This design was run with modified .lib files in place of the original ASAP7 PDK's. Gate delays, capacitances and power were changed (see the excerpt below), so these are not the results of the original ASAP7. The PDK's .lef, .gds and wire RC files are unchanged.

## src/rtl/csa_accum_pipe.sv

```systemverilog
// rtl/csa_accum_pipe.sv - streaming multi-operand carry-save accumulator
//
// Purpose:
//   Each accepted beat carries NUM_OPS operands. A chain of 3:2 compressors,
//   built with generate, folds these operands into the running carry-save
//   pair (acc_s, acc_c). A single carry-propagate add resolves the pair only
//   when the packet ends.
//
// Configuration macro:
//   CSA_SIGNED_EN - when defined, operands are two's complement and are
//                   sign-extended to ACC_W. Otherwise they are zero-extended.
//
// Ports:
//   clk_i         rising-edge clock
//   rst_n_i       asynchronous active-low reset
//   in_valid_i    beat valid
//   in_ready_o    beat accepted when in_valid_i & in_ready_o
//   in_data_i     operand k at [k*WIDTH +: WIDTH]
//   in_last_i     final beat of the packet
//   out_valid_o   result valid
//   out_ready_i   result consumed when out_valid_o & out_ready_i
//   out_sum_o     packet sum modulo 2^ACC_W
//   out_cnt_o     beats in the packet, saturating at 2^CNT_W-1

module csa_accum_pipe #(
    parameter int WIDTH   = 8,
    parameter int NUM_OPS = 7,
    parameter int ACC_W   = 16,
    parameter int CNT_W   = 8
) (
    input  logic                     clk_i,
    input  logic                     rst_n_i,
    input  logic                     in_valid_i,
    output logic                     in_ready_o,
    input  logic [NUM_OPS*WIDTH-1:0] in_data_i,
    input  logic                     in_last_i,
    output logic                     out_valid_o,
    input  logic                     out_ready_i,
    output logic [ACC_W-1:0]         out_sum_o,
    output logic [CNT_W-1:0]         out_cnt_o
);

    typedef enum logic [1:0] {
        ST_ACCUM   = 2'd0,
        ST_RESOLVE = 2'd1,
        ST_HOLD    = 2'd2
    } state_t;

    state_t             state_q, state_d;
    logic [ACC_W-1:0]   acc_s_q, acc_s_d;
    logic [ACC_W-1:0]   acc_c_q, acc_c_d;
    logic [CNT_W-1:0]   beat_cnt_q, beat_cnt_d;
    logic [ACC_W-1:0]   out_sum_q, out_sum_d;
    logic [CNT_W-1:0]   out_cnt_q, out_cnt_d;
    logic               out_valid_q, out_valid_d;

    // Operands extended to the accumulator width.
    logic [ACC_W-1:0]   ext_op [NUM_OPS];

    // Sum/carry rows after each compressor stage. Stage k absorbs operand k,
    // so the last stage holds the reduced NUM_OPS+2 rows.
    logic [ACC_W-1:0]   lvl_s  [NUM_OPS];
    logic [ACC_W-1:0]   lvl_c  [NUM_OPS];

    genvar k;
    generate
        for (k = 0; k < NUM_OPS; k++) begin : g_ext
`ifdef CSA_SIGNED_EN
            assign ext_op[k] = ACC_W'($signed(in_data_i[k*WIDTH +: WIDTH]));
`else
            assign ext_op[k] = ACC_W'(in_data_i[k*WIDTH +: WIDTH]);
`endif
        end

        for (k = 0; k < NUM_OPS; k++) begin : g_csa
            logic [ACC_W-1:0] row_a;
            logic [ACC_W-1:0] row_b;
            if (k == 0) begin : g_first
                // First layer compresses the stored pair with operand 0.
                assign row_a = acc_s_q;
                assign row_b = acc_c_q;
            end else begin : g_next
                assign row_a = lvl_s[k-1];
                assign row_b = lvl_c[k-1];
            end
            assign lvl_s[k] = row_a ^ row_b ^ ext_op[k];
            // Carry moves up one weight; the bit leaving ACC_W is dropped,
            // which keeps every partial sum modulo 2^ACC_W.
            assign lvl_c[k] = ((row_a & row_b) | (row_a & ext_op[k]) |
                               (row_b & ext_op[k])) << 1;
        end
    endgenerate

    always_comb begin
        state_d     = state_q;
        acc_s_d     = acc_s_q;
        acc_c_d     = acc_c_q;
        beat_cnt_d  = beat_cnt_q;
        out_sum_d   = out_sum_q;
        out_cnt_d   = out_cnt_q;
        out_valid_d = out_valid_q;
        in_ready_o  = 1'b0;

        case (state_q)
            ST_ACCUM: begin
                in_ready_o = 1'b1;
                if (in_valid_i) begin
                    acc_s_d = lvl_s[NUM_OPS-1];
                    acc_c_d = lvl_c[NUM_OPS-1];
                    if (beat_cnt_q != {CNT_W{1'b1}}) begin
                        beat_cnt_d = beat_cnt_q + CNT_W'(1);
                    end
                    if (in_last_i) begin
                        state_d = ST_RESOLVE;
                    end
                end
            end
            ST_RESOLVE: begin
                // The only carry-propagate add in the design.
                out_sum_d   = acc_s_q + acc_c_q;
                out_cnt_d   = beat_cnt_q;
                out_valid_d = 1'b1;
                acc_s_d     = '0;
                acc_c_d     = '0;
                beat_cnt_d  = '0;
                state_d     = ST_HOLD;
            end
            ST_HOLD: begin
                if (out_ready_i) begin
                    out_valid_d = 1'b0;
                    state_d     = ST_ACCUM;
                end
            end
            default: begin
                state_d = ST_ACCUM;
            end
        endcase
    end

    always_ff @(posedge clk_i or negedge rst_n_i) begin
        if (!rst_n_i) begin
            state_q     <= ST_ACCUM;
            acc_s_q     <= '0;
            acc_c_q     <= '0;
            beat_cnt_q  <= '0;
            out_sum_q   <= '0;
            out_cnt_q   <= '0;
            out_valid_q <= 1'b0;
        end else begin
            state_q     <= state_d;
            acc_s_q     <= acc_s_d;
            acc_c_q     <= acc_c_d;
            beat_cnt_q  <= beat_cnt_d;
            out_sum_q   <= out_sum_d;
            out_cnt_q   <= out_cnt_d;
            out_valid_q <= out_valid_d;
        end
    end

    assign out_valid_o = out_valid_q;
    assign out_sum_o   = out_sum_q;
    assign out_cnt_o   = out_cnt_q;

endmodule

```

## config.mk

```make
export PLATFORM = asap7
export DESIGN_NAME = csa_accum_pipe
export DESIGN_NICKNAME = d
export VERILOG_FILES = /design/src/rtl/csa_accum_pipe.sv
export SDC_FILE = /design/constraint.sdc
export NUM_CORES = 1
export LEC_CHECK = 0
export BUFFER_PORTS_ARGS = -buffer_cell BUFx2_ASAP7_75t_R
export CAP_MARGIN = 15
export CORE_MARGIN = 1.5
export CORE_UTILIZATION = 59
export CORNER = TC
export DETAILED_ROUTE_END_ITERATION = 8
export GPL_TIMING_DRIVEN = 0
export PLACE_DENSITY = 0.83
export SETUP_SLACK_MARGIN = 50.0
export SYNTH_ARGS = -nofsm -noshare
export SYNTH_HDL_FRONTEND = slang
export SYNTH_SLANG_ARGS = --single-unit
export TC_NLDM_LIB_FILES = /design/modified/asap7sc7p5t_AO_RVT_TT_nldm_211120.lib /design/modified/asap7sc7p5t_INVBUF_RVT_TT_nldm_220122.lib /design/modified/asap7sc7p5t_OA_RVT_TT_nldm_211120.lib /design/modified/asap7sc7p5t_SIMPLE_RVT_TT_nldm_211120.lib /design/modified/asap7sc7p5t_SEQ_RVT_TT_nldm_220123.lib
```

## constraint.sdc

```tcl
# times in ps, capacitances in fF
create_clock -name clk_i -period 610 [get_ports clk_i]
set_clock_uncertainty 10 [all_clocks]
set_input_delay 61 -clock clk_i [delete_from_list [all_inputs] [get_ports clk_i]]
set_output_delay 61 -clock clk_i [all_outputs]
set_load 0.5 [all_outputs]
```

## asap7_excerpts/config.mk

```make
# From asap7/config.mk (excerpt)
# The design's config.mk overrides what is set with ?=.
export DONT_USE_CELLS          = *x1p*_ASAP7* *xp*_ASAP7*
export DONT_USE_CELLS          += SDF* ICG*
export IO_PLACER_H             ?= M4
export IO_PLACER_V             ?= M5
export PLACE_DENSITY ?= 0.60
export MIN_ROUTING_LAYER       ?= M2
export MIN_CLK_ROUTING_LAYER   ?= M4
export MAX_ROUTING_LAYER       ?= M7
```

## asap7_excerpts/tech.lef

```lef
# From asap7/lef/asap7_tech_1x_201209.lef (excerpt)
LAYER M2
  TYPE ROUTING ;
  DIRECTION HORIZONTAL ;
  WIDTH 0.018 ;
  PITCH 0.045 0.036 ;
END M2
LAYER M3
  TYPE ROUTING ;
  DIRECTION VERTICAL ;
  PITCH 0.036 ;
  WIDTH 0.018 ;
END M3
LAYER M4
  TYPE ROUTING ;
  DIRECTION HORIZONTAL ;
  PITCH 0.048 ;
  WIDTH 0.024 ;
END M4
LAYER M5
  TYPE ROUTING ;
  DIRECTION VERTICAL ;
  PITCH 0.048 ;
  WIDTH 0.024 ;
END M5
LAYER M6
  TYPE ROUTING ;
  DIRECTION HORIZONTAL ;
  PITCH 0.064 ;
  WIDTH 0.032 ;
END M6
LAYER M7
  TYPE ROUTING ;
  DIRECTION VERTICAL ;
  PITCH 0.064 ;
  WIDTH 0.032 ;
  TYPE ROUTING ;
  DIRECTION VERTICAL ;
END M7
# From asap7/lef/asap7sc7p5t_28_R_1x_220121a.lef (excerpt)
SITE asap7sc7p5t
  CLASS CORE ;
  SIZE 0.054 BY 0.270 ;
END asap7sc7p5t
```

## asap7_excerpts/setRC.tcl

```tcl
# From asap7/setRC.tcl (excerpt)
# Resistance in kohm and capacitance in fF, per um of wire. Final timing uses extracted values instead.
set_layer_rc -layer M2 -resistance 4.62311E-02 -capacitance 1.84542E-01
set_layer_rc -layer M3 -resistance 3.63251E-02 -capacitance 1.53955E-01
set_layer_rc -layer M4 -resistance 2.03083E-02 -capacitance 1.89434E-01
set_layer_rc -layer M5 -resistance 1.93005E-02 -capacitance 1.71593E-01
set_layer_rc -layer M6 -resistance 1.18619E-02 -capacitance 1.76146E-01
set_layer_rc -layer M7 -resistance 1.25311E-02 -capacitance 1.47030E-01
set_wire_rc -signal -resistance 3.23151E-02 -capacitance 1.73323E-01
set_wire_rc -clock -resistance 5.13971E-02 -capacitance 1.44549E-01
```

## asap7_excerpts/modified/cells.lib

```liberty
/* modified .lib: these are not the original PDK's values */
/* An excerpt, not the whole library; the values are the modified ones that the flow read. It holds,
   for a selection of cell families, the type with the most instances after synthesis (run 1). It
   also covers part of the worst setup path after layout (run 1). Delay tables are given for some
   arcs of that path, cut to the rows and columns near its slews and loads. Of an arc's conditions,
   only those that set its delay on the path are kept. Further tables are examples, with their first
   few index points only. All files have the units and conditions of the first. Everything else is
   left out. */
/* /design/modified/asap7sc7p5t_AO_RVT_TT_nldm_211120.lib (modified) */
library (asap7sc7p5t_AO_RVT_TT_nldm_211120) {
  delay_model : table_lookup;
  capacitive_load_unit (1,ff);
  leakage_power_unit : "1pW";
  time_unit : "1ps";
  voltage_unit : "1V";
  nom_voltage : 0.7;
  lu_table_template (delay_template_7x7_x1) {
    variable_1 : input_net_transition;
    variable_2 : total_output_net_capacitance;
  }
  cell (AO21x1_ASAP7_75t_R) {
    area : 0.08748;
    leakage_power () {
      value : 132.253;
    }
    pin (Y) {
      direction : output;
      function : "(A1 * A2) + (B)";
    }
    pin (A1) {
      direction : input;
      capacitance : 0.43926;
    }
    pin (A2) {
      direction : input;
      capacitance : 0.450316;
    }
    pin (B) {
      direction : input;
      capacitance : 0.450882;
    }
  }
  cell (AO32x1_ASAP7_75t_R) {
    area : 0.11664;
    pin (Y) {
      direction : output;
      function : "(A1 * A2 * A3) + (B1 * B2)";
      timing () {
        related_pin : "A3";
        timing_sense : positive_unate;
        timing_type : combinational;
        when : "(A1 * A2 * B1 * !B2)";
        cell_fall (delay_template_7x7_x1) {
          index_1 ("5, 10, 20");
          index_2 ("0.72, 1.44");
          values ( \
            "19.4009, 21.644", \
            "20.3152, 22.5502", \
            "22.0481, 24.2886" \
          );
        }
      }
    }
    pin (A1) {
      direction : input;
      capacitance : 0.396895;
    }
    pin (A2) {
      direction : input;
      capacitance : 0.329329;
    }
    pin (A3) {
      direction : input;
      capacitance : 0.367608;
    }
    pin (B1) {
      direction : input;
      capacitance : 0.35001;
    }
    pin (B2) {
      direction : input;
      capacitance : 0.316895;
    }
  }
}
/* /design/modified/asap7sc7p5t_INVBUF_RVT_TT_nldm_220122.lib (modified) */
library (asap7sc7p5t_INVBUF_RVT_TT_nldm_211120) {
  lu_table_template (delay_template_7x7_x1) {
    variable_1 : input_net_transition;
    variable_2 : total_output_net_capacitance;
  }
  power_lut_template (power_template_7x7_x1) {
    variable_1 : input_transition_time;
    variable_2 : total_output_net_capacitance;
  }
  cell (BUFx2_ASAP7_75t_R) {
    area : 0.0729;
    leakage_power () {
      value : 211.46;
    }
    pin (Y) {
      direction : output;
      function : "A";
      timing () {
        related_pin : "A";
        timing_sense : positive_unate;
        timing_type : combinational;
        cell_fall (delay_template_7x7_x1) {
          index_1 ("5, 10");
          index_2 ("1.44, 2.88");
          values ( \
            "10.712, 12.4803", \
            "11.6895, 13.4703" \
          );
        }
      }
    }
    pin (A) {
      direction : input;
      capacitance : 0.657163;
    }
  }
  cell (INVx1_ASAP7_75t_R) {
    area : 0.04374;
    leakage_power () {
      value : 110.503;
    }
    pin (Y) {
      direction : output;
      function : "!A";
      timing () {
        related_pin : "A";
        timing_sense : negative_unate;
        timing_type : combinational;
        cell_fall (delay_template_7x7_x1) {
          index_1 ("10, 20, 40");
          index_2 ("1.44, 2.88");
          values ( \
            "7.11172, 10.3858", \
            "9.36201, 12.8812", \
            "12.4758, 17.2082" \
          );
        }
      }
      internal_power () {
        related_pin : "A";
        rise_power (power_template_7x7_x1) {
          index_1 ("5, 10, 20");
          index_2 ("0.72, 1.44");
          values ( \
            "0.134949, 0.13848", \
            "0.129023, 0.132354", \
            "0.126945, 0.129051" \
          );
        }
      }
    }
    pin (A) {
      direction : input;
      capacitance : 0.539337;
    }
  }
}
/* /design/modified/asap7sc7p5t_OA_RVT_TT_nldm_211120.lib (modified) */
library (asap7sc7p5t_OA_RVT_TT_nldm_211120) {
  lu_table_template (delay_template_7x7_x1) {
    variable_1 : input_net_transition;
    variable_2 : total_output_net_capacitance;
  }
  cell (OA21x2_ASAP7_75t_R) {
    area : 0.10206;
    leakage_power () {
      value : 213.386;
    }
    pin (Y) {
      direction : output;
      function : "(A1 * B) + (A2 * B)";
      timing () {
        related_pin : "A1";
        timing_sense : positive_unate;
        timing_type : combinational;
        cell_rise (delay_template_7x7_x1) {
          index_1 ("5, 10");
          index_2 ("1.44, 2.88");
          values ( \
            "13.6727, 16.0633", \
            "14.6585, 17.0475" \
          );
        }
      }
    }
    pin (A1) {
      direction : input;
      capacitance : 0.482575;
    }
    pin (A2) {
      direction : input;
      capacitance : 0.508855;
    }
    pin (B) {
      direction : input;
      capacitance : 0.498209;
    }
  }
}
/* /design/modified/asap7sc7p5t_SIMPLE_RVT_TT_nldm_211120.lib (modified) */
library (asap7sc7p5t_SIMPLE_RVT_TT_nldm_211120) {
  lu_table_template (delay_template_7x7_x1) {
    variable_1 : input_net_transition;
    variable_2 : total_output_net_capacitance;
  }
  power_lut_template (power_template_7x7_x1) {
    variable_1 : input_transition_time;
    variable_2 : total_output_net_capacitance;
  }
  cell (AND3x1_ASAP7_75t_R) {
    area : 0.08748;
    leakage_power () {
      value : 177.338;
    }
    pin (Y) {
      direction : output;
      function : "(A * B * C)";
      timing () {
        related_pin : "A";
        timing_sense : positive_unate;
        timing_type : combinational;
        cell_rise (delay_template_7x7_x1) {
          index_1 ("5, 10, 20");
          index_2 ("0.72, 1.44, 2.88");
          values ( \
            "11.6087, 13.6134, 17.0417", \
            "12.2955, 14.3252, 17.7142", \
            "13.8145, 15.7859, 19.2083" \
          );
        }
      }
    }
    pin (A) {
      direction : input;
      capacitance : 0.566165;
    }
    pin (B) {
      direction : input;
      capacitance : 0.530894;
    }
    pin (C) {
      direction : input;
      capacitance : 0.530198;
    }
  }
  cell (FAx1_ASAP7_75t_R) {
    area : 0.20412;
    leakage_power () {
      value : 222.798;
    }
    pin (CON) {
      direction : output;
      function : "(!A * !B) + (!A * !CI) + (!B * !CI)";
      internal_power () {
        related_pin : "CI";
        when : "(!A * B)";
        rise_power (power_template_7x7_x1) {
          index_1 ("5, 10, 20");
          index_2 ("0.72, 1.44, 2.88");
          values ( \
            "0.134822, 0.135345, 0.135841", \
            "0.133868, 0.134329, 0.134939", \
            "0.130958, 0.132356, 0.13322" \
          );
        }
      }
    }
    pin (SN) {
      direction : output;
      function : "(A * B * !CI) + (A * !B * CI) + (!A * B * CI) + (!A * !B * !CI)";
      timing () {
        related_pin : "CI";
        timing_sense : positive_unate;
        timing_type : combinational;
        when : "(A * !B)";
        cell_rise (delay_template_7x7_x1) {
          index_1 ("10, 20, 40");
          index_2 ("0.72, 1.44, 2.88");
          values ( \
            "34.4544, 46.7437, 71.2941", \
            "37.1807, 49.7367, 74.1912", \
            "42.2944, 55.5185, 80.3667" \
          );
        }
      }
    }
    pin (A) {
      direction : input;
      capacitance : 2.22889;
    }
    pin (B) {
      direction : input;
      capacitance : 2.43599;
    }
    pin (CI) {
      direction : input;
      capacitance : 1.82324;
    }
  }
  cell (NAND2x1_ASAP7_75t_R) {
    area : 0.08748;
    leakage_power () {
      value : 176.085;
    }
    pin (Y) {
      direction : output;
      function : "(!A) + (!B)";
      timing () {
        related_pin : "A";
        timing_sense : negative_unate;
        timing_type : combinational;
        cell_rise (delay_template_7x7_x1) {
          index_1 ("5, 10");
          index_2 ("0.72, 1.44, 2.88");
          values ( \
            "7.26397, 9.33891, 13.386", \
            "8.46475, 10.6078, 14.6413" \
          );
        }
      }
    }
    pin (A) {
      direction : input;
      capacitance : 0.92087;
    }
    pin (B) {
      direction : input;
      capacitance : 0.921008;
    }
  }
  cell (NOR2x1_ASAP7_75t_R) {
    area : 0.08748;
    leakage_power () {
      value : 97.6547;
    }
    pin (Y) {
      direction : output;
      function : "(!A * !B)";
      timing () {
        related_pin : "A";
        timing_sense : negative_unate;
        timing_type : combinational;
        cell_rise (delay_template_7x7_x1) {
          index_1 ("5, 10, 20");
          index_2 ("0.72, 1.44");
          values ( \
            "8.9263, 11.6247", \
            "10.3724, 13.0921", \
            "12.6685, 15.6948" \
          );
        }
      }
    }
    pin (A) {
      direction : input;
      capacitance : 1.00136;
    }
    pin (B) {
      direction : input;
      capacitance : 1.01718;
    }
  }
  cell (OR3x1_ASAP7_75t_R) {
    area : 0.08748;
    leakage_power () {
      value : 197.573;
    }
    pin (Y) {
      direction : output;
      function : "(A) + (B) + (C)";
      timing () {
        related_pin : "A";
        timing_sense : positive_unate;
        timing_type : combinational;
        cell_rise (delay_template_7x7_x1) {
          index_1 ("5, 10, 20");
          index_2 ("0.72, 1.44, 2.88");
          values ( \
            "7.05149, 8.67345, 11.7558", \
            "7.93961, 9.5585, 12.6457", \
            "9.46336, 11.0862, 14.1768" \
          );
        }
      }
    }
    pin (A) {
      direction : input;
      capacitance : 0.597424;
    }
    pin (B) {
      direction : input;
      capacitance : 0.558593;
    }
    pin (C) {
      direction : input;
      capacitance : 0.558881;
    }
  }
  cell (TIEHIx1_ASAP7_75t_R) {
    area : 0.04374;
    leakage_power () {
      value : 1.32402;
    }
    pin (H) {
      direction : output;
      function : "1";
    }
  }
  cell (XNOR2x2_ASAP7_75t_R) {
    area : 0.16038;
    leakage_power () {
      value : 480.17;
    }
    pin (Y) {
      direction : output;
      function : "(A * B) + (!A * !B)";
      timing () {
        related_pin : "A";
        timing_sense : positive_unate;
        timing_type : combinational;
        when : "B";
        cell_rise (delay_template_7x7_x1) {
          index_1 ("5, 10, 20");
          index_2 ("1.44, 2.88, 5.76");
          values ( \
            "13.183, 15.4078, 19.2286", \
            "13.8781, 16.1026, 19.9241", \
            "15.2315, 17.4487, 21.2559" \
          );
        }
      }
    }
    pin (A) {
      direction : input;
      capacitance : 0.885116;
    }
    pin (B) {
      direction : input;
      capacitance : 0.855717;
    }
  }
}
/* /design/modified/asap7sc7p5t_SEQ_RVT_TT_nldm_220123.lib (modified) */
library (asap7sc7p5t_SEQ_RVT_TT_nldm_220123) {
  lu_table_template (delay_template_7x7) {
    variable_1 : input_net_transition;
    variable_2 : total_output_net_capacitance;
  }
  power_lut_template (passive_power_template_7x1) {
    variable_1 : input_transition_time;
  }
  cell (DFFASRHQNx1_ASAP7_75t_R) {
    area : 0.37908;
    leakage_power () {
      value : 554.026;
    }
    pin (QN) {
      direction : output;
      function : "IQN";
      timing () {
        related_pin : "CLK";
        timing_sense : non_unate;
        timing_type : rising_edge;
        cell_fall (delay_template_7x7) {
          index_1 ("10, 20");
          index_2 ("2.88, 5.76, 11.52");
          values ( \
            "57.9141, 69.1946, 87.355", \
            "60.7372, 72.0197, 90.1816" \
          );
        }
      }
    }
    pin (CLK) {
      direction : input;
      capacitance : 0.374948;
      internal_power () {
        when : "(!D * !RESETN * !SETN * !QN)";
        rise_power (passive_power_template_7x1) {
          index_1 ("5, 10");
          values ( \
            "0.18958, 0.187517" \
          );
        }
      }
    }
    pin (D) {
      direction : input;
      capacitance : 0.45496;
    }
    pin (RESETN) {
      direction : input;
      capacitance : 0.59923;
    }
    pin (SETN) {
      direction : input;
      capacitance : 0.874355;
    }
    ff (IQN,IQNN) {
      clear : "!SETN";
      clocked_on : "CLK";
      next_state : "!D";
      preset : "!RESETN";
    }
  }
}
```

(results with the modified .lib)
# Word level (Yosys, flattened, before mapping)
# Index checks and enable logic that the tools add are counted.
[totals] register_bits=67 inputBits=61 out_inout_bits=26 wordCells=86
[classes] n_addsub=2 eq_ne=7 muxes=14 bitwise=49 n_reduce_logical=7
[op_table] operator="bitwise AND 15 x 8 -> 15 bit" n=14
[op_table] operator="OR 15 bit" n=14
[op_table] operator="XOR 16 bit" n=7
[op_table] operator="XOR 16 x 8 -> 16 bit" n=7
[op_table] operator="bitwise AND 15 bit" n=7
[op_table] operator="case mux 16 bit (2 select lines)" n=2
[op_table] operator="2-to-1 mux 16 bit" n=2
[op_table] operator="adder 16 bit" n=1
[op_table] operator="2-to-1 mux 8 bit" n=2
[op_table] operator="case mux 8 bit (2 select lines)" n=1
[op_table] operator="adder 8 x 1 -> 8 bit, second input constant" n=1
[op_table] operator="inequality test 2 bit, second input constant" n=4
[op_table] operator="inequality test 8 bit, second input constant" n=1
[op_table] operator="2-to-1 mux 2 bit" n=3
[op_table] operator="case mux 2 bit (3 select lines)" n=1
[op_table] operator="AND reduction 3 bit" n=2
[op_table] operator="AND reduction 2 bit" n=2
[op_table] operator="nonzero test 2 bit" n=2
[op_table] operator="== test 2 x 1 -> 1 bit, second input constant" n=1
[op_table] operator="== test 2 bit, second input constant" n=1
[op_table] operator="logical NOT 2 bit" n=1
[op_table] operator="2-to-1 mux 1 bit" n=2
[op_table] operator="case mux 1 bit (2 select lines)" n=1

# Longest topological paths before layout
# Gate-level depths: netlist (run 1).
[depth] word_depth=23 depth_mapped=18 mapped_depth_nobuf=18

# Worst setup path before layout (run 1)
# OpenSTA, ideal clock, no wires.
[synth_timing] path_type="input to register" from="in in_data_i[7]" to="reg acc_s_q[7]" t_arrival_ps=508.9 path_slack_ps=76.0 path_stages=14 path_cell_list="INVx1 > FAx1 > INVx1 > FAx1 > INVx1 > FAx1 > INVx1 > FAx1 > FAx1 > FAx1 > XNOR2x2 > XNOR2x2 > AO32x1 > BUFx2"
[synth_between] elab_chain_cells=15
[synth_rtl] item="start: declaration" line="35" rtl="input logic [NUM_OPS*WIDTH-1:0] in_data_i,"
[synth_rtl] item="XOR 16 x 8 -> 16 bit" line="86" rtl="assign lvl_s[k] = row_a ^ row_b ^ ext_op[k];"
[synth_rtl] item="XOR 16 bit" line="86"
[synth_rtl] item="XOR 16 x 8 -> 16 bit" line="86"
[synth_rtl] item="XOR 16 bit" line="86"
[synth_rtl] item="XOR 16 x 8 -> 16 bit" line="86"
[synth_rtl] item="XOR 16 bit" line="86"
[synth_rtl] item="XOR 16 x 8 -> 16 bit" line="86"
[synth_rtl] item="XOR 16 bit" line="86"
[synth_rtl] item="XOR 16 x 8 -> 16 bit" line="86"
[synth_rtl] item="XOR 16 bit" line="86"
[synth_rtl] item="XOR 16 x 8 -> 16 bit" line="86"
[synth_rtl] item="XOR 16 bit" line="86"
[synth_rtl] item="XOR 16 x 8 -> 16 bit" line="86"
[synth_rtl] item="2-to-1 mux 16 bit" line="107" rtl="if (in_valid_i) begin"
[synth_rtl] item="case mux 16 bit (2 select lines)" line="104" rtl="case (state_q)"
[synth_rtl] item="end signal: assignment" line="151" rtl="acc_s_q <= acc_s_d;"
[synth_rtl] item="end: declaration" line="50" rtl="logic [ACC_W-1:0] acc_s_q, acc_s_d;"
# No other way between the ends. The select of a mux whose other input is x is not followed.
# A chain may end at the register's enable or synchronous reset.

# Worst setup path after layout (run 1)
[layout_timing] from="reg acc_s_q[6]" to="reg acc_c_q[7]"
[layout_between] elab_chain_cells=17
[layout_rtl] item="XOR 16 bit *" line="86"
[layout_rtl] item="XOR 16 x 8 -> 16 bit *" line="86"
[layout_rtl] item="XOR 16 bit *" line="86"
[layout_rtl] item="XOR 16 x 8 -> 16 bit *" line="86"
[layout_rtl] item="XOR 16 bit *" line="86"
[layout_rtl] item="XOR 16 x 8 -> 16 bit *" line="86"
[layout_rtl] item="XOR 16 bit *" line="86"
[layout_rtl] item="XOR 16 x 8 -> 16 bit *" line="86"
[layout_rtl] item="XOR 16 bit *" line="86"
[layout_rtl] item="XOR 16 x 8 -> 16 bit *" line="86"
[layout_rtl] item="XOR 16 bit *" line="86"
[layout_rtl] item="XOR 16 x 8 -> 16 bit *" line="86"
[layout_rtl] item="bitwise AND 15 bit / bitwise AND 15 x 8 -> 15 bit (equally long branches)" line="89" rtl="assign lvl_c[k] = ((row_a & row_b) | (row_a & ext_op[k]) |"
[layout_rtl] item="OR 15 bit * (2 in series)" line="89"
[layout_rtl] item="2-to-1 mux 16 bit *" line="107"
[layout_rtl] item="case mux 16 bit (2 select lines) *" line="104"
[layout_rtl] item="end signal: assignment" line="144" rtl="acc_c_q <= '0;"
[layout_rtl] item="end signal: assignment" line="152" rtl="acc_c_q <= acc_c_d;"
[layout_rtl] item="end: declaration" line="51" rtl="logic [ACC_W-1:0] acc_c_q, acc_c_d;"
# Mark *: on every way between the ends. The rest lies on a longest branch, timed or not. The select of a mux whose other input is x is not followed.

# Use of the excerpt's cells after synthesis (run 1)
[synth_cells_by_type] cell_type="INVx1" n=145 area_um2=6.342
[synth_cells_by_type] cell_type="DFFASRHQNx1" n=66 area_um2=25.019
[synth_cells_by_type] cell_type="FAx1" n=51 area_um2=10.410
[synth_cells_by_type] cell_type="BUFx2" n=32 area_um2=2.333
[synth_cells_by_type] cell_type="XNOR2x2" n=29 area_um2=4.651
[synth_cells_by_type] cell_type="OA21x2" n=29 area_um2=2.960
[synth_cells_by_type] cell_type="AO21x1" n=24 area_um2=2.100
[synth_cells_by_type] cell_type="AO32x1" n=23 area_um2=2.683
[synth_cells_by_type] cell_type="NAND2x1" n=21 area_um2=1.837
[synth_cells_by_type] cell_type="OR3x1" n=14 area_um2=1.225
[synth_cells_by_type] cell_type="AND3x1" n=10 area_um2=0.875
[synth_cells_by_type] cell_type="NOR2x1" n=8 area_um2=0.700
[synth_cells_by_type] cell_type="TIEHIx1" n=1 area_um2=0.044
[synth_cells_by_type] cell_type="types not in the excerpt (21)" n=109 area_um2=14.886
[synth_cells_by_type] cell_type="all cells" n=562 area_um2=76.064

# Worst setup path after layout (run 1), arc by arc
# Extracted parasitics: loads include the wires, and delays are computed at the effective capacitance, not at the whole load.
[layout_launch] path_type="register to register" launch_clock_arrival_ps=35.9
[layout_arcs] cell_type="DFFASRHQNx1" arc="CLK to QN" edges="rise to fall" input_wire_delay_ps=0.0 input_transition_ps=12.1 fanout=4 load_cap_fF=6.28 arc_delay_ps=71.2 out_arrival_ps=107.1
[layout_arcs] cell_type="FAx1" arc="B to CON" edges="fall to rise" input_wire_delay_ps=0.6 input_transition_ps=51.6 fanout=1 load_cap_fF=0.67 arc_delay_ps=32.3 out_arrival_ps=140.0
[layout_arcs] cell_type="FAx1" arc="CON to SN" edges="rise to fall" input_wire_delay_ps=0.0 input_transition_ps=39.3 fanout=1 load_cap_fF=0.62 arc_delay_ps=16.7 out_arrival_ps=156.8
[layout_arcs] cell_type="INVx1" arc="A to Y" edges="fall to rise" input_wire_delay_ps=0.0 input_transition_ps=26.5 fanout=1 load_cap_fF=1.90 arc_delay_ps=13.3 out_arrival_ps=170.1
[layout_arcs] cell_type="FAx1" arc="CI to SN" edges="rise to fall" input_wire_delay_ps=0.1 input_transition_ps=16.4 fanout=1 load_cap_fF=0.68 arc_delay_ps=37.6 out_arrival_ps=207.8
[layout_arcs] cell_type="INVx1" arc="A to Y" edges="fall to rise" input_wire_delay_ps=0.0 input_transition_ps=24.5 fanout=1 load_cap_fF=2.00 arc_delay_ps=13.2 out_arrival_ps=221.0
[layout_arcs] cell_type="FAx1" arc="CI to SN" edges="rise to rise" input_wire_delay_ps=0.2 input_transition_ps=16.6 fanout=1 load_cap_fF=0.79 arc_delay_ps=37.4 out_arrival_ps=258.6
[layout_arcs] cell_type="INVx1" arc="A to Y" edges="rise to fall" input_wire_delay_ps=0.1 input_transition_ps=35.4 fanout=1 load_cap_fF=1.94 arc_delay_ps=13.2 out_arrival_ps=271.9
[layout_arcs] cell_type="FAx1" arc="CI to CON" edges="fall to rise" input_wire_delay_ps=0.1 input_transition_ps=15.3 fanout=1 load_cap_fF=2.69 arc_delay_ps=35.8 out_arrival_ps=307.8
[layout_arcs] cell_type="FAx1" arc="CON to SN" edges="rise to fall" input_wire_delay_ps=0.0 input_transition_ps=62.5 fanout=1 load_cap_fF=2.06 arc_delay_ps=30.0 out_arrival_ps=337.8
[layout_arcs] cell_type="FAx1" arc="CI to CON" edges="fall to rise" input_wire_delay_ps=0.2 input_transition_ps=62.3 fanout=1 load_cap_fF=2.71 arc_delay_ps=50.7 out_arrival_ps=388.7
[layout_arcs] cell_type="FAx1" arc="CON to SN" edges="rise to fall" input_wire_delay_ps=0.0 input_transition_ps=70.0 fanout=1 load_cap_fF=1.95 arc_delay_ps=30.9 out_arrival_ps=419.5
[layout_arcs] cell_type="FAx1" arc="CI to CON" edges="fall to rise" input_wire_delay_ps=0.1 input_transition_ps=60.8 fanout=2 load_cap_fF=2.28 arc_delay_ps=46.7 out_arrival_ps=466.3
[layout_arcs] cell_type="FAx1" arc="CON to SN" edges="rise to fall" input_wire_delay_ps=0.0 input_transition_ps=63.6 fanout=2 load_cap_fF=1.75 arc_delay_ps=28.3 out_arrival_ps=494.7
[layout_arcs] cell_type="MAJx2" arc="A to Y" edges="fall to fall" input_wire_delay_ps=0.1 input_transition_ps=55.5 fanout=1 load_cap_fF=0.72 arc_delay_ps=37.0 out_arrival_ps=531.7
[layout_arcs] cell_type="AO32x1" arc="A3 to Y" edges="fall to fall" input_wire_delay_ps=0.1 input_transition_ps=10.6 fanout=1 load_cap_fF=0.72 arc_delay_ps=20.4 out_arrival_ps=552.2
[layout_arcs] cell_type="BUFx2" arc="A to Y" edges="fall to fall" input_wire_delay_ps=0.0 input_transition_ps=7.6 fanout=1 load_cap_fF=0.65 arc_delay_ps=10.2 out_arrival_ps=562.5
[layout_capture] t_arrival_ps=562.5 required_ps=633.1 path_slack_ps=70.5

(results with the modified .lib)
==> results of run 1 <==
==> final cells by class <==
type	count	area, um^2
Clock buffer	13	1.59
Fill cell	631	35.2
Tie cell	66	2.89
Inverter	145	6.34
Clock inverter	3	0.262
Sequential cell	66	25.0
Timing Repair Buffer	96	7.14
Multi-Input combinational cell	314	41.9
Buffer	36	2.77
Tap cell	82	2.39
==> timing repair <==
| item | in CTS | in global routing |
|---|---|---|
| pin swaps | 8 | 13 |
| setup buffers | 6 | 4 |
| setup endpoints to repair | 4 | 6 |
| hold endpoints to repair | 0 | 0 |
| gates resized for setup | 0 | 2 |
| gates cloned | 0 | 0 |
==> registers in the layout, indices dropped and copies added (netlist names) <==
name and flops:
out_sum_o 16, out_cnt_o 8, state_q 2, acc_c_q 15, acc_s_q 16, out_valid_o 1
beat_cnt_q 8
==> worst reg2reg max path: cells and delay by family (launching register included) <==
kind | cells | stage delay, ps
AO/OA/AOI/OAI | 1 | 20
buffers and inverters | 4 | 50
flip-flops | 1 | 71
adder cells (fa/ha/maj) | 7 | 385
==> through the flow <==
step | hold slack [ps] | setup slack [ps]
floorplan | 33.2 | 76.0
global placement | 35.1 | 39.8
detailed placement | 36.3 | 27.8
CTS | 21.9 | 52.5
global route | 20.2 | 41.6
finish | 22.4 | 70.5
==> final timing paths <==
| path | from | endpoint | slack, ps | cells after the start |
|---|---|---|---|---|
| worst max-delay path | acc_s_q[6] | acc_c_q[7] | 71 | 12 |
| max in group asynchronous | rst_n_i | acc_c_q[2] | 514 | 1 |
| worst min register to register | acc_s_q[15] | acc_s_q[15] | 35 | 1 |
| worst max register to register | acc_s_q[6] | acc_c_q[7] | 71 | 12 |
| min in group asynchronous | rst_n_i | acc_s_q[15] | 34 | 1 |
| worst min-delay path | in_last_i | state_q[0] | 22 | 2 |
==> routing by layer <==
layer,up-vias,track usage,share of wire
M7,-,0,0
M6,0,0,0
M1,1876,-,-
M3,370,0.194,0.53
M5,0,0.0283,0.037
M4,51,0.0299,0.12
M2,2934,0.189,0.32
==> synth_stat cells <==
library cell    n
AND3x1         10
DFFASRHQNx1    66
XNOR2x2        29
XOR2x2         17
OR5x1           2
OA21x2         29
AO32x1         23
AND2x2          9
OAI21x1         6
BUFx6f          1
AOI22x1         2
XOR2x1          4
MAJx3           1
AND4x1          3
AOI21x1         2
XNOR2x1        17
AO21x1         24
TIEHIx1         1
MAJx2          14
OR2x2           9
INVx1         145
OA221x2         1
BUFx2          32
OA211x2         3
FAx1           51
BUFx3           3
OA31x2          1
NOR2x1          8
OR4x1           3
OR3x1          14
OAI22x1         9
NOR3x1          1
AOI211x1        1
NAND2x1        21
==> logic make-up (layout without fill, tap and decap cells) <==
group,Yosys count,after routing,share of synthesized area
buffers and inverters,181,293,0.119
AND/OR/NAND/NOR,80,80,0.0949
flip-flops,66,66,0.329
other,1,66,0.000575
AO/OA/AOI/OAI,101,101,0.148
XOR/XNOR,67,67,0.145
adder cells (fa/ha/maj),66,66,0.163
==> results.cfg, run 1 <==
[status]
status = completed

[setup_path]
arrival_ps = 563
crit_type = reg -> reg
crit_family = adder cells
cp_max_fo = 4
critPathMostFrequentCell = FAx1
cp-end-kind = flop
slowest_stage = FAx1
cp.required_ps = 633
crit_path_cell_trace = FAx1 > INVx1 > FAx1 > INVx1 > FAx1 > INVx1 > FAx1 > FAx1 > FAx1 > MAJx2 > AO32x1 > BUFx2
max_stage_delay_ps = 82
cp_num_buf_inv = 4
worst_setup_path_start_kind = flop

[sta]
setup_viol = 0
final_max_slew_viol_count = 0
period_share = 0.884
post-route-min-period_ps = 539
fmax_mhz = 1850
hold_violations = 0
rsz0062_at_grt = yes
worst_slew_pin_slew_ps = 164
slew_headroom = 0.486
tns_ps = 0

[detailed_routing]
wl_m3_um = 785
totalWireLength_um = 1490
m2Wirelength_um = 471
drc = 0
route.m4.wl_um = 173
drt_iter0_markers = 108
wl_per_cell_um = 1.81
first_pass_iters = 4
drtAntennaViolNets = 0
vias = 5231
viasPerCell = 6.37

[clock_network]
cts_hold_buf = 0
htreeDepth = 3
cts_buffer_depth = 2
clock_latency_ps = 36
clk_pin_slew_ps = 12
cts_buffers = 9
cts_tree = built
clock-root-buffer = BUFx4
cts_num_sinks = 66

[placed_design]
port_buffers = 86
dpl.cell_count = 795
hpwl_um = 1190
finalWeightedCongestion = 0.523
post_dp_cell_area_um2 = 87.6

[cells_and_area]
layout_common_cells = 145 x INVx1, 116 x BUFx2, 66 x DFFASRHQNx1, 66 x TIEHIx1, 51 x FAx1
area_growth_pct = 18.7
stdcell_count = 821
nNetsFinal = 846
drive_gt1_frac = 0.353
final_cell_area_um2 = 90.3
diodes = 0
fin_util = 0.720
layout_commonest_cell = INVx1

[logic_synthesis]
ys_seq_area_frac = 0.329
ys_ff_latch = 66
yosysTopAreaCell = DFFASRHQNx1
synth_top_area_share = 0.329
ys_types = 34
postSynthCellCount = 562
synth_area_per_cell_um2 = 0.135
netlist_area_um2 = 76.1
ys_warn_count = 1
synthTopCellsByArea = DFFASRHQNx1 33%, FAx1 14%, INVx1 8.3%

[floorplan]
core_um2 = 126
die_w_um = 14.4
die_h_um = 14.4
ios = 87
dieArea_um2 = 206
initial_utilization = 0.606
rows = 41

[run]
cap_viol_max_count = 0

[global_route]
grt_pass1_wl_um = 2450
grt_max_degree = 67
grt_remaining_overflow = 0
grt_use_total = 0.0906
grt_pass1_vias = 5117

[min_path]
hold_class = in -> reg
Power of run 1 is not shown: default switching activity piles up to over one toggle a cycle in this logic, so the estimate is an artifact.
==> run 2: changes to the inputs <==
--- a/config.mk
+++ b/config.mk
@@ -12,7 +12,7 @@
 export CORNER = TC
 export DETAILED_ROUTE_END_ITERATION = 8
 export GPL_TIMING_DRIVEN = 0
-export PLACE_DENSITY = 0.83
+export PLACE_DENSITY = 0.92
 export SETUP_SLACK_MARGIN = 50.0
 export SYNTH_ARGS = -nofsm -noshare
 export SYNTH_HDL_FRONTEND = slang
(results with the modified .lib)
==> run 2 against run 1 <==
Die area did not move. Critical endpoint is now acc_s_q[5]. Sequential share of layout area barely moved. First-iteration DRC count fell by 18%.
==> results.cfg, run 2 (synthesized netlist as in run 1, its figures left out) <==
[floorplan]
core_um2 = 126
rows = 41
die_w_um = 14.4
dieArea_um2 = 206
initial_utilization = 0.606
ios = 87
die_h_um = 14.4

[clock_network]
cts_resized = 0
cts_buffers = 9
cts_num_sinks = 66
cts_tree = built
cts_hold_buf = 0
clk_pin_slew_ps = 12
cts_buffer_depth = 2
clock-root-buffer = BUFx4
clock_latency_ps = 36
htreeDepth = 3

[global_route]
grt_pass1_vias = 5338
grt_max_degree = 67
grt_pass1_wl_um = 2610
grt_remaining_overflow = 0
grt_use_total = 0.0980

[run]
cap_viol_max_count = 0

[detailed_routing]
drtAntennaViolNets = 0
first_pass_iters = 4
drt_iter0_markers = 89
vias = 5455
drc = 0
wl_per_cell_um = 2.01
totalWireLength_um = 1660
viasPerCell = 6.62

[placed_design]
port_buffers = 86
hpwl_um = 1260
dpl.cell_count = 795
finalWeightedCongestion = 0.568
post_dp_cell_area_um2 = 87.6

[setup_path]
worst_setup_path_start_kind = flop
cp.required_ps = 622
crit_type = reg -> reg
cp_max_fo = 2
max_stage_delay_ps = 82
crit_path_cell_trace = BUFx3 > FAx1 > INVx1 > FAx1 > FAx1 > FAx1 > FAx1 > FAx1 > BUFx3 > XNOR2x2 > XNOR2x2 > AO32x1 > BUFx2
arrival_ps = 553
critPathMostFrequentCell = FAx1
slowest_stage = FAx1
cp-end-kind = flop

[cells_and_area]
fin_util = 0.720
diodes = 0
nNetsFinal = 850
layout_commonest_cell = INVx1
area_growth_pct = 18.8
final_cell_area_um2 = 90.4
nFillCells = 569
layout_common_cells = 146 x INVx1, 118 x BUFx2, 66 x DFFASRHQNx1, 66 x TIEHIx1, 51 x FAx1
drive_gt1_frac = 0.354
stdcell_count = 824

[sta]
slew_headroom = 0.499
post-route-min-period_ps = 541
period_share = 0.887
rsz0062_at_grt = no
worst_slew_pin_slew_ps = 160
setup_viol = 0
tns_ps = 0
hold_violations = 0
fmax_mhz = 1850
final_max_slew_viol_count = 0

[status]
status = completed

[min_path]
hold_class = in -> reg
==> run 2: changes by cell type in the layout (fill, tap and decap cells not counted), sizes merged <==
cell,previous run,this run
INV,148,146
BUF,145,150
==> run 2: routing by layer <==
metal  wire length [um]  vias up  part of all wire  GRT usage
M1                    -     1884                 -          -
M2                  462     2999              0.28      0.191
M3                  892      482              0.54      0.220
M4                  212       88              0.13     0.0277
M5                   89        2             0.054     0.0385
M6                    0        0                 0          0
M7                    0        -                 0          0
==> run 2: worst max-delay path: cells and delay by family, from the launching register on <==
family                   cells  cell delay, ps
AO/OA/AOI/OAI                1              16
XOR/XNOR                     2              31
adder cells (fa/ha/maj)      6             362
buffers and inverters        4              56
flip-flops                   1              51
==> run 2: per-stage QoR <==
step | setup slack [ps] | hold WS [ps]
floorplan | 76.0 | 33.2
global placement | 40.9 | 35.2
detailed placement | 16.4 | 35.9
CTS | 54.5 | 22.7
global route | 46.5 | 21.7
finish | 68.6 | 23.1
==> run 2: what timing repair did <==
action                     CTS  global route
setup endpoints to repair    4             8
pin swaps                    9            10
setup buffers                8             6
==> run 2: layout make-up <==
cell class | count | area (um^2) | area share
multi-input cells | 314 | 41.9 | 0.464
flip-flops and latches | 66 | 25.0 | 0.277
repair buffers | 100 | 7.49 | 0.0829
inverters | 145 | 6.34 | 0.0702
tie cells | 66 | 2.89 | 0.0319
plain buffers | 36 | 2.74 | 0.0303
well taps | 82 | 2.39 | 0.0265
clock buffers | 14 | 1.56 | 0.0173
clock inverters | 1 | 0.0437 | 0.000484
==> run 2: path summary, 6_finish.rpt <==
check | from | endpoint | slack (ps) | depth (start not counted)
worst max-delay path | acc_s_q[4] | acc_s_q[5] | 69 | 13
worst min-delay path | in_last_i | state_q[0] | 23 | 2
worst max register to register | acc_s_q[4] | acc_s_q[5] | 69 | 13
worst min register to register | acc_s_q[15] | acc_s_q[15] | 35 | 1
max in group asynchronous | rst_n_i | acc_s_q[4] | 519 | 1
min in group asynchronous | rst_n_i | out_sum_o[12] | 37 | 1
Power of run 2 is left out for the same reason.
==> run 3: changes to the inputs <==
--- a/config.mk
+++ b/config.mk
@@ -11,7 +11,6 @@
 export CORE_UTILIZATION = 59
 export CORNER = TC
 export DETAILED_ROUTE_END_ITERATION = 8
-export GPL_TIMING_DRIVEN = 0
 export PLACE_DENSITY = 0.92
 export SETUP_SLACK_MARGIN = 50.0
 export SYNTH_ARGS = -nofsm -noshare
(results with the modified .lib)
==> run 3 against run 2 <==
Via count fell by 5.6%. Critical path type unchanged. Non-clock buffer count fell by 37. Routed wire length down 12%. Critical path depth did not move. Worst hold slack got worse by 0.29 ps. Setup slack better by 1.1 ps. Final cell count shrank 4.5%. Final area shrank 3.0%. Utilization down 2.1 points. Die area stayed put. Flip-flop and latch count did not move.
==> results.cfg, run 3 (synthesized netlist as in run 1, its figures left out) <==
[global_route]
grt_use_total = 0.0882
grt_pass1_wl_um = 2390
grt_max_degree = 67
grt_pass1_vias = 5045
grt_remaining_overflow = 0

[clock_network]
clock-root-buffer = BUFx4
cts_hold_buf = 0
clock_latency_ps = 36
htreeDepth = 3
clk_pin_slew_ps = 12
cts_buffers = 9
cts_tree = built
cts_buffer_depth = 2
cts_num_sinks = 66

[sta]
period_share = 0.886
setup_viol = 0
final_max_slew_viol_count = 0
post-route-min-period_ps = 540
rsz0062_at_grt = no
hold_violations = 0
whs_ps = 22.8
slew_headroom = 0.453
worst_slew_pin_slew_ps = 175
fmax_mhz = 1850

[cells_and_area]
layout_common_cells = 145 x INVx1, 86 x BUFx2, 66 x DFFASRHQNx1, 66 x TIEHIx1, 51 x FAx1
multi_input_area_um2 = 41.9
diodes = 0
layout_commonest_cell = INVx1
final-seq-area_um2 = 25.0
fin_util = 0.699
drive_gt1_frac = 0.322
nFillCells = 550
nNetsFinal = 813
area_growth_pct = 15.3

[floorplan]
die_h_um = 14.4
ios = 87
rows = 41
die_w_um = 14.4
core_um2 = 126
dieArea_um2 = 206
initial_utilization = 0.606

[placed_design]
hpwl_um = 1170
finalWeightedCongestion = 0.556
port_buffers = 86

[detailed_routing]
viasPerCell = 6.54
vias = 5148
drc = 0
first_pass_iters = 4
drt_iter0_markers = 136
drtAntennaViolNets = 0
wl_per_cell_um = 1.84
totalWireLength_um = 1450

[run]
cap_viol_max_count = 0

[min_path]
hold_class = in -> reg
min-delay-start = in_last_i

[setup_path]
cp_max_fo = 4
cp-end-kind = flop
worst_setup_path_start_kind = flop
crit_type = reg -> reg
startpoint = acc_s_q[6]
cp.required_ps = 620
arrival_ps = 551
r2r-start = acc_s_q[6]

[status]
status = completed
[run 3: final timing paths]
kind                                 end  slack (ps)  cells past startpoint
min in group asynchronous  out_sum_o[15]          34                      1
max in group asynchronous     acc_c_q[1]         515                      1
hold / removal                state_q[0]          23                      2
hold reg to reg              acc_s_q[15]          35                      1
setup / recovery              acc_s_q[6]          70                     13
setup reg to reg              acc_s_q[6]          70                     13
[run 3: layer usage]
metal | track usage | up-vias | wire length (um)
M3 | 0.192 | 405 | 774
M4 | 0.0271 | 65 | 174
M5 | 0.0248 | 0 | 52
M1 | - | 1813 | -
M2 | 0.185 | 2865 | 451
M6 | 0 | 0 | 0
M7 | 0 | - | 0
[run 3: area by class of cell]
class / instances / share of cell area
Clock buffer: 13 / 0.0178
Clock inverter: 2 / 0.00200
Inverter: 145 / 0.0723
Multi-Input combinational cell: 314 / 0.478
Sequential cell: 66 / 0.285
Tap cell: 82 / 0.0273
Tie cell: 66 / 0.0329
Timing Repair Buffer: 99 / 0.0845
[run 3: repair_timing]
| action | 4_1_cts | 5_1_grt |
|---|---|---|
| endpoints found under the setup margin | 3 | 5 |
| pin swaps | 9 | 8 |
| setup buffers | 9 | 4 |
| resized for setup | 0 | 0 |
[run 3: critical path, stage by stage (launching register included)]
cell         delay (ps)
DFFASRHQNx1          71
FAx1                 49
INVx1                14
FAx1                 36
INVx1                12
FAx1                 37
INVx1                14
FAx1                 71
FAx1                 86
FAx1                 58
BUFx3                17
XOR2x2               19
XNOR2x2              20
OAI22x1               8
[run 3: stage by stage]
step / worst slack, ps / setup TNS, ps / instance area [um^2] / cells
after floorplan: 76.0 / 0 / 78.9 / 627
after global placement: 19.7 / 0 / 84.8 / 759
after detailed placement: -6.05 / -6.05 / 84.8 / 759
after CTS: 53.8 / 0 / 87.3 / 783
after global routing: 47.8 / 0 / 87.7 / 787
final: 69.7 / 0 / 87.7 / 787
Power of run 3 is left out for the same reason.
